### config.mk
export PLATFORM = asap7
export DESIGN_NAME = adder_arbiter_flat
export DESIGN_NICKNAME = d
export VERILOG_FILES = /design/src/rtl/adder_arbiter_if.sv /design/src/rtl/adder_arbiter.sv /design/src/flat_wrapper.sv
export SDC_FILE = /design/constraint.sdc
export NUM_CORES = 1
export LEC_CHECK = 0
export BUFFER_PORTS_ARGS = -buffer_cell BUFx3_ASAP7_75t_R
export CAP_MARGIN = 20
export CORE_UTILIZATION = 54
export CORNER = WC
export CTS_CLUSTER_SIZE = 20
export DETAILED_ROUTE_END_ITERATION = 7
export GPL_TIMING_DRIVEN = 0
export HOLD_SLACK_MARGIN = 10.0
export MAX_ROUTING_LAYER = M5
export PLACE_DENSITY = 0.82
export SYNTH_ARGS = -nofsm -noshare
export SYNTH_HDL_FRONTEND = slang
export SYNTH_SLANG_ARGS = --single-unit
### constraint.sdc
# times in ps, capacitances in fF
create_clock -name clk -period 860 [get_ports clk]
set_clock_uncertainty 15 [all_clocks]
set_input_delay 86 -clock clk [delete_from_list [all_inputs] [get_ports clk]]
set_output_delay 86 -clock clk [all_outputs]
set_load 5 [all_outputs]
### src/rtl/adder_arbiter_if.sv
// Bundle of request, operand, grant and result signals between the requester
// clients/result consumer and the shared adder arbiter.
//   req       : request bit per requester
//   a_in/b_in : packed operands, requester i at [i*size +: size]
//   c_in      : carry-in per requester
//   gnt       : one-hot grant pulse
//   busy      : arbiter is not idle
//   res_*     : result payload with valid/ready handshake
//   op_cnt    : completed-transaction counter
interface adder_arbiter_if #(
    parameter int unsigned size = 8,
    parameter int unsigned nreq = 4,
    parameter int unsigned idw  = 2
);
    logic [nreq-1:0]      req;
    logic [nreq*size-1:0] a_in;
    logic [nreq*size-1:0] b_in;
    logic [nreq-1:0]      c_in;
    logic [nreq-1:0]      gnt;
    logic                 busy;
    logic                 res_valid;
    logic                 res_ready;
    logic [size-1:0]      res_sum;
    logic                 res_cout;
    logic [idw-1:0]       res_id;
    logic [15:0]          op_cnt;

    // Client side: requesters and result consumer
    modport master (
        output req, a_in, b_in, c_in, res_ready,
        input  gnt, busy, res_valid, res_sum, res_cout, res_id, op_cnt
    );

    // Arbiter side
    modport slave (
        input  req, a_in, b_in, c_in, res_ready,
        output gnt, busy, res_valid, res_sum, res_cout, res_id, op_cnt
    );
endinterface

### src/rtl/adder_arbiter.sv
// Round-robin arbiter sharing one registered adder between nreq requesters.
// A winner is chosen in IDLE, its operands latched, the sum computed in CALC
// and held in HOLD until the consumer accepts it.
//   clk   : rising-edge clock
//   rst_n : synchronous active-low reset
//   bus   : adder_arbiter_if slave modport (requests, operands, grant, result)
module adder_arbiter #(
    parameter int unsigned size = 8,
    parameter int unsigned nreq = 4,
    parameter int unsigned idw  = 2
) (
    input  logic           clk,
    input  logic           rst_n,
    adder_arbiter_if.slave bus
);
    localparam int unsigned sw = size + 1;

    typedef enum logic [1:0] {IDLE, CALC, HOLD} state_t;

    state_t          state;
    logic [idw-1:0]  last;
    logic [idw-1:0]  win_id;
    logic [size-1:0] op_a;
    logic [size-1:0] op_b;
    logic            op_c;

    logic [idw-1:0]  pick_c;
    logic [idw-1:0]  idx_c;
    logic            found_c;
    logic [size-1:0] sel_a_c;
    logic [size-1:0] sel_b_c;
    logic            sel_c_c;

    // Winner search: first set req bit starting just after the last winner
    always_comb begin
        pick_c  = '0;
        idx_c   = '0;
        found_c = 1'b0;
        sel_a_c = '0;
        sel_b_c = '0;
        sel_c_c = 1'b0;
        for (int unsigned k = 1; k <= nreq; k++) begin
            idx_c = idw'((32'(last) + k) % nreq);
            if (!found_c && bus.req[idx_c]) begin
                found_c = 1'b1;
                pick_c  = idx_c;
            end
        end
        for (int unsigned i = 0; i < nreq; i++) begin
            if (pick_c == idw'(i)) begin
                sel_a_c = bus.a_in[i*size +: size];
                sel_b_c = bus.b_in[i*size +: size];
                sel_c_c = bus.c_in[i];
            end
        end
    end

    // Sequencer: IDLE grants and latches, CALC adds, HOLD waits for handshake
    always_ff @(posedge clk) begin
        if (!rst_n) begin
            state         <= IDLE;
            last          <= idw'(nreq - 1);
            win_id        <= '0;
            op_a          <= '0;
            op_b          <= '0;
            op_c          <= 1'b0;
            bus.gnt       <= '0;
            bus.busy      <= 1'b0;
            bus.res_valid <= 1'b0;
            bus.res_sum   <= '0;
            bus.res_cout  <= 1'b0;
            bus.res_id    <= '0;
            bus.op_cnt    <= '0;
        end else begin
            bus.gnt <= '0;
            case (state)
                IDLE: begin
                    if (found_c) begin
                        bus.gnt  <= nreq'(1) << pick_c;
                        op_a     <= sel_a_c;
                        op_b     <= sel_b_c;
                        op_c     <= sel_c_c;
                        win_id   <= pick_c;
                        last     <= pick_c;
                        bus.busy <= 1'b1;
                        state    <= CALC;
                    end
                end
                CALC: begin
                    {bus.res_cout, bus.res_sum} <= sw'(op_a) + sw'(op_b) + sw'(op_c);
                    bus.res_id    <= win_id;
                    bus.res_valid <= 1'b1;
                    state         <= HOLD;
                end
                HOLD: begin
                    if (bus.res_valid && bus.res_ready) begin
                        bus.res_valid <= 1'b0;
                        bus.op_cnt    <= bus.op_cnt + 16'd1;
                        bus.busy      <= 1'b0;
                        state         <= IDLE;
                    end
                end
                default: begin
                    bus.busy      <= 1'b0;
                    bus.res_valid <= 1'b0;
                    state         <= IDLE;
                end
            endcase
        end
    end
endmodule

### src/flat_wrapper.sv
// flat-port wrapper written by rule: the top's interface ports become plain ports
module adder_arbiter_flat 
#(
    parameter int unsigned size = 8,
    parameter int unsigned nreq = 4,
    parameter int unsigned idw  = 2
)
  (clk, rst_n, bus_req, bus_a_in, bus_b_in, bus_c_in, bus_res_ready, bus_gnt, bus_busy, bus_res_valid, bus_res_sum, bus_res_cout, bus_res_id, bus_op_cnt);
  adder_arbiter_if #(.size(size), .nreq(nreq), .idw(idw)) bus_i ();
  input  logic clk;
  input  logic rst_n;
  input wire logic [$bits(bus_i.req)-1:0] bus_req;
  input wire logic [$bits(bus_i.a_in)-1:0] bus_a_in;
  input wire logic [$bits(bus_i.b_in)-1:0] bus_b_in;
  input wire logic [$bits(bus_i.c_in)-1:0] bus_c_in;
  input wire logic [$bits(bus_i.res_ready)-1:0] bus_res_ready;
  output wire logic [$bits(bus_i.gnt)-1:0] bus_gnt;
  output wire logic [$bits(bus_i.busy)-1:0] bus_busy;
  output wire logic [$bits(bus_i.res_valid)-1:0] bus_res_valid;
  output wire logic [$bits(bus_i.res_sum)-1:0] bus_res_sum;
  output wire logic [$bits(bus_i.res_cout)-1:0] bus_res_cout;
  output wire logic [$bits(bus_i.res_id)-1:0] bus_res_id;
  output wire logic [$bits(bus_i.op_cnt)-1:0] bus_op_cnt;
  assign bus_i.req = bus_req;
  assign bus_i.a_in = bus_a_in;
  assign bus_i.b_in = bus_b_in;
  assign bus_i.c_in = bus_c_in;
  assign bus_i.res_ready = bus_res_ready;
  assign bus_gnt = bus_i.gnt;
  assign bus_busy = bus_i.busy;
  assign bus_res_valid = bus_i.res_valid;
  assign bus_res_sum = bus_i.res_sum;
  assign bus_res_cout = bus_i.res_cout;
  assign bus_res_id = bus_i.res_id;
  assign bus_op_cnt = bus_i.op_cnt;
  adder_arbiter #(.size(size), .nreq(nreq), .idw(idw)) u_core (.clk(clk), .rst_n(rst_n), .bus(bus_i));
endmodule
==> results.sh, run 1 <==
export IMPL_overflow=0
export IMPL_whs_ps=26.5
export IMPL_period_minus_slack_ps=677
export IMPL_firstDrtPassIters=3
export IMPL_rsz0062_at_grt="no"
export IMPL_maxCapViolCount=0
export IMPL_drt_total_wl_mm=1.04
export IMPL_worstPathMaxFanout=2
export IMPL_place_congestion=0.573
export IMPL_dieHeight_um=11.8
export IMPL_ys_seq_area_frac=0.313
export IMPL_finalSetupViolations=0
export IMPL_outcome="complete, no violations"
export IMPL_power_density_nw_per_um2=3090
export IMPL_syn_inst=428
export IMPL_cts_hold_buffers=0
export IMPL_drtAntennaViolNets=0
export IMPL_io_pins=108
export IMPL_area_growth_synth_to_final_pct=24.1
export IMPL_final_hold_violation_count=0
export IMPL_cp_slowest_cell="DFFHQNx1"
export IMPL_h_tree_depth=2
export IMPL_dp_hpwl_um=890
export IMPL_path_cells="INVx1, FAx1, MAJx2, MAJx2, MAJx2, MAJx2, INVx1, FAx1, FAx1, XNOR2x2, XNOR2x2, OA211x2, BUFx2"
export IMPL_final_cells=615
export IMPL_grt_usage=0.120
export IMPL_cp_arrival_ps=730
export IMPL_max_slew_margin=0.490
export IMPL_vias_per_cell=6.47
export IMPL_setup_tns_ps=0
export IMPL_tritoncts="built"
export IMPL_clock_sinks=56
export IMPL_intPower_w=0.000136
export IMPL_top_layer="M5"
export IMPL_grt_pass1_wl_mm=1.69
export IMPL_peakVddDrop_mv=1.48
export IMPL_comb_power_share=0.429
export IMPL_worstSetupPathType="reg2reg"
export IMPL_maxSlewViolCount=0
export IMPL_power_leakage_nw=861
export IMPL_route_m4_wl_um=101
export IMPL_cts_buffer_depth=2
export IMPL_grt_pass1_vias=3892
export IMPL_syn_area_um2=52.1
export IMPL_finalPower_w=0.000200
export IMPL_io_buffers=107
export IMPL_die_area_um2=140
export IMPL_die_x_um=11.8
export IMPL_swShare=0.314
export IMPL_drive_above_1_share=0.576
export IMPL_insertion_delay_ps=89
export IMPL_syn_nets=508
export IMPL_via_count=3981
export IMPL_synth_cell_type_count=27
export IMPL_startpoint_type="register"
export IMPL_fillerInstances=526
export IMPL_rows=36
export IMPL_min_path_type="in2reg"
export IMPL_syn_area_per_cell_um2=0.122
export IMPL_wl_m3_um=470
export IMPL_p_seq_frac=0.386
export IMPL_cp_required_ps=913
export IMPL_final_util=0.680
export IMPL_synth_seq_cells=56
export IMPL_cts_root_buf="BUFx2"
export IMPL_worst_pin_slew_ps=163
export IMPL_antenna_cells=0
export IMPL_cpPeakStageDelay_ps=89
export IMPL_grt_max_degree=18
export IMPL_critPathTopFamily="adder cells"
export IMPL_postCtsSetupRepairBufs=0
export IMPL_drt_m2_wl_um=420
export IMPL_ctsResizeCount=0
export IMPL_pwr_share_clk=0.185
export IMPL_synth_flop_cell="DFFHQNx1"
export IMPL_switchingPower_w=0.0000628
export IMPL_clkSlewWorstSetupHoldPaths_ps=76
export IMPL_yosysWarnings=1
export IMPL_post_route_period_util=0.787
export IMPL_async_flop_share=0
export IMPL_nets=622
export IMPL_cts_buffers=5
export IMPL_core_um2=95.0
export IMPL_cp_end_kind="register"
export IMPL_critPathBufInv=3
export IMPL_fmax_mhz=1480
export IMPL_wl_per_cell_um=1.70
export IMPL_place_inst=607
export IMPL_initial_utilization=0.548
export IMPL_drc=0
export IMPL_crit_path_frequent_cell="MAJx2"
export IMPL_drt_initial_drc_count=57
[synthesized netlist by cell type (4+ instances only)]
master    number  share of area
NOR2x1         4         0.0067
NAND2x1       12          0.020
AO21x1        14          0.024
BUFx2         42          0.059
FAx1           5          0.020
OA211x2       17          0.038
OR3x1          9          0.015
OR2x2          7          0.012
INVx1         59          0.050
OAI21x1       10          0.022
AND3x1        54          0.091
OA31x2        17          0.071
AND2x2        12          0.020
DFFHQNx1      56           0.31
OA21x2        80           0.16
XNOR2x2       11          0.034
MAJx2          6          0.015
[cells in the final DEF, fill, tap and decap left out, drive strengths merged, types with 5 or more instances in the layout]
cell type  netlist  layout
OA21            80      80
OR2              7       7
INV             60      61
OA31            17      17
FA               5       5
AND3            54      54
MAJ              6       6
NAND2           12      12
AND2            12      12
AO21            15      15
DFFHQN          56      56
OA211           17      17
OAI21           10      10
OR3              9       9
BUF             44     158
XNOR2           11      11
[power groups by stage]
| stage | sequential (W) | combinational [W] | clock [W] |
|---|---|---|---|
| after floorplan | 0.0000789 | 0.0000689 | 0 |
| after global placement | 0.0000795 | 0.0000848 | 0 |
| after detailed placement | 0.0000796 | 0.0000858 | 0 |
| after CTS | 0.0000771 | 0.0000859 | 0.0000370 |
| after global routing | 0.0000778 | 0.0000895 | 0.0000385 |
| final | 0.0000771 | 0.0000858 | 0.0000370 |
[kinds of logic after synthesis]
| group | count (synthesis) | synth area share |
|---|---|---|
| adder cells (fa/ha/maj) | 11 | 0.0347 |
| flip-flops | 56 | 0.313 |
| XOR/XNOR | 12 | 0.0369 |
| AND/OR/NAND/NOR | 102 | 0.173 |
| buffers and inverters | 104 | 0.115 |
| AO/OA/AOI/OAI | 143 | 0.327 |
[per-stage QoR]
step	setup slack [ps]	instance area, µm²
2_1_floorplan	219	52.1
3_3_place_gp	202	63.6
3_5_place_dp	200	63.6
4_1_cts	183	64.6
5_1_grt	162	64.6
6_report	183	64.6
[area by class of cell]
class,count,area (µm²),share of cell area
repair buffers,107,9.36,0.145
multi-input cells,268,29.8,0.461
clock buffers,7,1.01,0.0156
plain buffers,44,3.35,0.0519
flip-flops and latches,56,16.3,0.253
clock inverters,1,0.0729,0.00113
inverters,60,2.64,0.0408
well taps,72,2.10,0.0325
[layer usage]
layer | GRT usage | up-vias
M2 | 0.213 | 2051
M7 | - | -
M5 | 0.0295 | 0
M4 | 0.0317 | 46
M3 | 0.176 | 225
M1 | - | 1659
M6 | - | 0
[worst paths after layout]
kind	from	end	slack, ps	cells past startpoint
hold reg to reg	u_core.bus.op_cnt[10]	u_core.bus.op_cnt[10]	68	1
setup reg to reg	u_core.op_b[0]	u_core.bus.res_sum[7]	183	13
setup / recovery	u_core.op_b[0]	u_core.bus.res_sum[7]	183	13
hold / removal	bus_a_in[10]	u_core.op_a[2]	26	3
[tightest hold or removal path: cells and delay by family]
family,cells,cell delay [ps]
AOI/OAI and AO/OA,1,35
buffers and inverters,1,21
and+or+nand+nor,1,22
[sequential cells by signal, summed over array words and instances (netlist names)]
register and cells:
u_core.bus.res_sum 8, u_core.bus.gnt 4, u_core.bus.busy 1, u_core.last 2
u_core.win_id 2, u_core.op_a 8, u_core.bus.res_valid 1, u_core.bus.res_cout 1
u_core.state 2, u_core.op_c 1, u_core.op_b 8, u_core.bus.op_cnt 16
u_core.bus.res_id 2
(Power assumes the default switching activity.)
==> run 2, diff against run 1 <==
Settings changed: CORE_UTILIZATION 54 to 49, PLACE_DENSITY 0.82 to 0.79.
Clock period 860 ps to 560 ps, I/O delays scaled along.
==> run 2 against run 1 <==
The run now ends with setup timing unresolved. Core utilization shrank 4.4 points. Hold slack lost 2.6 ps. Fmax grew 12%. Sequential share of layout area shrank 0.22 points. Clock-buffer cell count is the same. Routed wire length grew 2.6%. Critical path depth shrank 1. Via count grew 3.6%. Global-route usage shrank 0.53 points. Critical path type unchanged. Critical endpoint unchanged. Largest power group unchanged.
==> results.sh, run 2 (synthesis gave the netlist of run 1 again) <==
export IMPL_power_leakage_nw=866
export IMPL_r2r_end="u_core.bus.res_sum[7]"
export IMPL_die_x_um=12.3
export IMPL_violations="setup timing"
export IMPL_clock_sinks=56
export IMPL_final_hold_violation_count=0
export IMPL_cts_root_buf="BUFx2"
export IMPL_firstDrtPassIters=2
export IMPL_nets=633
export IMPL_final_util=0.636
export IMPL_place_congestion=0.578
export IMPL_h_tree_depth=2
export IMPL_outcome="complete, but fails checks"
export IMPL_final_common_cell="BUFx3"
export IMPL_maxCapViolCount=0
export IMPL_final_cell_mix="BUFx3 (109), OA21x2 (80), BUFx2 (57)"
export IMPL_final_cells=628
export IMPL_hold_start="bus_a_in[11]"
export IMPL_cp_slowest_cell="DFFHQNx1"
export IMPL_grt_pass1_vias=3995
export IMPL_worst_pin_slew_ps=154
export IMPL_cp_end_kind="register"
export IMPL_insertion_delay_ps=89
export IMPL_crit_reg2reg_launch="u_core.op_c"
export IMPL_crit_path_frequent_cell="MAJx2"
export IMPL_initial_utilization=0.508
export IMPL_cts_buffers=5
export IMPL_power_density_nw_per_um2=4520
export IMPL_cp_arrival_ps=659
export IMPL_period_minus_slack_ps=607
export IMPL_grt_pass1_wl_mm=1.76
export IMPL_finalSetupViolations=2
export IMPL_antenna_cells=0
export IMPL_fin_ws_ps=-46.7
export IMPL_rows=37
export IMPL_clkSlewWorstSetupHoldPaths_ps=75
export IMPL_fmax_mhz=1650
export IMPL_worstSetupPathType="reg2reg"
export IMPL_wl_per_cell_um=1.71
export IMPL_dpl_worst_slack_ps=-89.6
export IMPL_top_register="u_core.bus.op_cnt"
export IMPL_min_path_type="in2reg"
export IMPL_place_inst=609
export IMPL_startpoint_type="register"
export IMPL_vias_per_cell=6.57
export IMPL_io_buffers=107
export IMPL_via_count=4125
export IMPL_drive_above_1_share=0.590
export IMPL_setup_worst_path_start="u_core.op_c"
export IMPL_drt_initial_drc_count=35
export IMPL_path_cells="INVx2, FAx1, MAJx2, MAJx2, MAJx2, MAJx2, INVx2, FAx1, FAx1, XNOR2x2, XNOR2x2, OA211x2"
export IMPL_cts_buffer_depth=2
export IMPL_cpPeakStageDelay_ps=95
export IMPL_grt_max_degree=17
export IMPL_post_route_period_util=1.08
export IMPL_maxSlewViolCount=0
export IMPL_drt_total_wl_mm=1.07
export IMPL_peakVddDrop_mv=1.79
export IMPL_worst_r2r_path_depth=12
export IMPL_grt_usage=0.115
export IMPL_largest_register_ffs=16
export IMPL_area_growth_synth_to_final_pct=25.2
export IMPL_drtAntennaViolNets=0
export IMPL_dp_hpwl_um=907
export IMPL_cp_required_ps=613
export IMPL_die_area_um2=152
export IMPL_overflow=0
export IMPL_rsz0062_at_grt="yes"
export IMPL_cp_endpoint="u_core.bus.res_sum[7]"
export IMPL_worstPathMaxFanout=2
export IMPL_max_slew_margin=0.518
export IMPL_drc=0
export IMPL_whs_ps=23.9
export IMPL_io_pins=108
export IMPL_tritoncts="built"
export IMPL_core_um2=102
export IMPL_dieHeight_um=12.3
export IMPL_rrSetupSlack_ps=-47
-- run 2: worst min path at each step --
stage | end | slack [ps] | depth (start not counted)
floorplan | u_core.bus.op_cnt[10] | 66 | 1
global route | u_core.op_a[3] | 18 | 4
detailed placement | u_core.bus.op_cnt[10] | 71 | 1
global placement | u_core.bus.op_cnt[10] | 68 | 1
CTS | u_core.state[1] | 12 | 4
finish | u_core.op_a[3] | 24 | 4
-- run 2: through the flow --
stage | area [µm²] | setup TNS [ps] | total power, W
floorplan | 52.2 | -99.5 | 0.000227
global placement | 63.7 | -169 | 0.000252
detailed placement | 63.7 | -175 | 0.000254
CTS | 65.1 | -86.0 | 0.000295
global route | 65.2 | -140 | 0.000305
finish | 65.2 | -87.2 | 0.000295
-- run 2: critical path, delay by kind of cell (launching register included) --
family	cells	cell delay (ps)
xor+xnor	2	107
compound gates	1	36
fa+ha+maj	7	295
buf+inv	2	37
flops	1	95
-- run 2: area by class of cell --
type / count / area [µm²]
fillers: 585 / 37.3
clock buffers: 7 / 0.642
clock inverters: 1 / 0.0729
repair buffers: 120 / 10.3
plain buffers: 42 / 3.22
well taps: 74 / 2.16
multi-input cells: 268 / 29.8
inverters: 60 / 2.68
flip-flops and latches: 56 / 16.3
-- run 2: what timing repair did --
action                                  CTS  global route
endpoints found under the hold margin     9             2
gates resized for setup                   1             0
pin swaps                                 6             0
setup buffers                             4             1
endpoints found under the setup margin    4             4
hold buffers                              7             1
gates cloned                              0             0
-- run 2: routing by layer --
metal | share of wire | global-route usage | wire length (µm) | vias to the layer above
M1 | - | - | - | 1681
M2 | 0.41 | 0.210 | 439 | 2137
M3 | 0.45 | 0.167 | 479 | 257
M4 | 0.099 | 0.0272 | 106 | 50
M5 | 0.042 | 0.0262 | 45 | 0
M6 | 0 | - | 0 | 0
M7 | 0 | - | 0 | -
-- run 2: power by group --
part / internal (W) / total, W / switching [W]
Combinational: 0.0000725 / 0.000133 / 0.0000602
Clock: 0.0000151 / 0.0000428 / 0.0000277
Sequential: 0.000110 / 0.000119 / 0.00000802
==> run 3, diff against run 2 <==
Settings changed: CORE_ASPECT_RATIO set to 1.5.
==> run 3 against run 2 <==
The run still ends with setup timing unresolved. Non-clock buffer count decreased by 2. Design area increased by 0.65%. Routed wire length increased by 0.28%. Sequential share of layout area decreased by 0.16 points. Hold slack got worse by 8.2 ps. Core utilization decreased by 0.49 points. Combinational power about the same. Flip-flop and latch count unchanged. Fmax increased by 1.3%. Critical path type unchanged. Critical endpoint unchanged. Largest power group unchanged.
==> results.sh, run 3 (synthesis gave the netlist of run 1 again) <==
export IMPL_setup_worst_path_start="u_core.op_b[0]"
export IMPL_p_seq_frac=0.401
export IMPL_violations="setup timing"
export IMPL_initial_utilization=0.501
export IMPL_clock_sinks=56
export IMPL_rows=46
export IMPL_wl_m3_um=584
export IMPL_drt_initial_drc_count=74
export IMPL_cts_root_buf="BUFx4"
export IMPL_vias_per_cell=6.14
export IMPL_antenna_cells=0
export IMPL_final_hold_violation_count=0
export IMPL_outcome="complete, but fails checks"
export IMPL_nets=631
export IMPL_finalPower_w=0.000296
export IMPL_drt_m2_wl_um=355
export IMPL_min_path_type="in2reg"
export IMPL_insertion_delay_ps=84
export IMPL_pwr_share_clk=0.150
export IMPL_maxSlewViolCount=0
export IMPL_wl_per_cell_um=1.67
export IMPL_cp_endpoint="u_core.bus.res_sum[7]"
export IMPL_swShare=0.319
export IMPL_hold_start="rst_n"
export IMPL_overflow=0
export IMPL_io_pins=108
export IMPL_rrSetupSlack_ps=-39
export IMPL_setup_tns_ps=-68.1
export IMPL_cts_buffers=5
export IMPL_grt_pass1_wl_mm=1.77
export IMPL_drc=0
export IMPL_post_route_period_util=1.07
export IMPL_power_density_nw_per_um2=4500
export IMPL_io_buffers=107
export IMPL_switchingPower_w=0.0000944
export IMPL_peakVddDrop_mv=1.27
export IMPL_comb_power_share=0.449
export IMPL_fin_ws_ps=-38.7
export IMPL_clkSlewWorstSetupHoldPaths_ps=42
export IMPL_die_area_um2=152
export IMPL_fmax_mhz=1670
export IMPL_via_count=3950
export IMPL_cts_buffer_depth=2
export IMPL_top_layer="M5"
export IMPL_maxCapViolCount=0
export IMPL_startpoint_type="register"
export IMPL_top_register="u_core.bus.op_cnt"
export IMPL_firstDrtPassIters=2
export IMPL_tritoncts="built"
export IMPL_finish_instance_area_um2=65.6
export IMPL_r2r_end="u_core.bus.res_sum[7]"
export IMPL_dpl_worst_slack_ps=-92.3
export IMPL_period_minus_slack_ps=599
export IMPL_grt_pass1_vias=4029
export IMPL_core_um2=104
export IMPL_crit_reg2reg_launch="u_core.op_b[0]"
export IMPL_die_x_um=10.4
export IMPL_drtAntennaViolNets=0
export IMPL_worst_r2r_path_depth=12
export IMPL_area_growth_synth_to_final_pct=26.0
export IMPL_dieHeight_um=14.6
export IMPL_final_util=0.631
export IMPL_dp_hpwl_um=924
export IMPL_final_cell_mix="BUFx3 (109), OA21x2 (80), DFFHQNx1 (56)"
export IMPL_cp_arrival_ps=648
export IMPL_finalSetupViolations=2
export IMPL_worst_pin_slew_ps=183
export IMPL_drive_above_1_share=0.590
export IMPL_max_slew_margin=0.427
export IMPL_largest_register_ffs=16
export IMPL_h_tree_depth=2
export IMPL_grt_max_degree=16
export IMPL_worstPathMaxFanout=2
export IMPL_drt_total_wl_mm=1.07
export IMPL_place_congestion=0.561
export IMPL_dpl_instance_area_um2=64.2
export IMPL_route_m4_wl_um=86
export IMPL_intPower_w=0.000200
export IMPL_worstSetupPathType="reg2reg"
export IMPL_cp_required_ps=610
export IMPL_power_leakage_nw=866
export IMPL_final_common_cell="BUFx3"
export IMPL_cp_end_kind="register"
export IMPL_rsz0062_at_grt="yes"
export IMPL_grt_usage=0.115
-- run 3: cell types whose count changed in the layout (fill, tap and decap cells not counted) --
cell	previous run	this run
BUFx4	0	5
BUFx10	1	0
BUFx2	57	49
BUFx4f	0	2
INVx3	1	0
INVx1	56	55
INVx2	4	5
-- run 3: final cells by class --
| type | instances | area (µm²) |
|---|---|---|
| plain buffers | 42 | 3.22 |
| clock buffers | 7 | 0.744 |
| fillers | 594 | 38.3 |
| inverters | 60 | 2.70 |
| multi-input cells | 268 | 29.8 |
| flip-flops and latches | 56 | 16.3 |
| well taps | 92 | 2.68 |
| repair buffers | 118 | 10.2 |
-- run 3: worst min path at each step --
| stage | to | slack, ps | cells after the start |
|---|---|---|---|
| global placement | u_core.bus.op_cnt[10] | 69 | 1 |
| finish | u_core.bus.res_cout | 16 | 2 |
| detailed placement | u_core.bus.op_cnt[10] | 71 | 1 |
| CTS | u_core.op_a[3] | 10 | 3 |
| floorplan | u_core.bus.op_cnt[10] | 66 | 1 |
| global route | u_core.bus.res_cout | 13 | 2 |
-- run 3: through the flow --
step,hold WS [ps],instances
floorplan,65.6,428
global placement,69.0,627
detailed placement,70.6,627
CTS,10.0,639
global route,13.2,643
finish,15.7,643
-- run 3: power by group through the flow --
stage	clock network (W)	registers, W	logic [W]
2_1_floorplan	0	0.000121	0.000106
3_5_place_dp	0	0.000122	0.000131
6_report	0.0000443	0.000119	0.000133
5_1_grt	0.0000472	0.000119	0.000139
3_3_place_gp	0	0.000122	0.000130
4_1_cts	0.0000448	0.000119	0.000133
-- run 3: what timing repair did --
item	4_1_cts	5_1_grt
hold endpoints to repair	3	3
hold buffers	3	3
setup endpoints to repair	4	3
gates resized for setup	2	0
setup buffers	4	1
pin swaps	5	1
-- run 3: per-layer routing --
| metal | up-vias | global-route usage |
|---|---|---|
| M5 | 0 | 0.0300 |
| M2 | 2030 | 0.152 |
| M1 | 1676 | - |
| M7 | - | - |
| M6 | 0 | - |
| M4 | 53 | 0.0305 |
| M3 | 191 | 0.211 |
-- run 3: critical path: stages (launching register included) --
cell	delay, ps
DFFHQNx1	87
INVx2	23
FAx1	38
MAJx2	49
MAJx2	43
MAJx2	40
MAJx2	42
INVx2	15
FAx1	37
FAx1	46
XNOR2x2	64
XNOR2x2	43
OA211x2	37
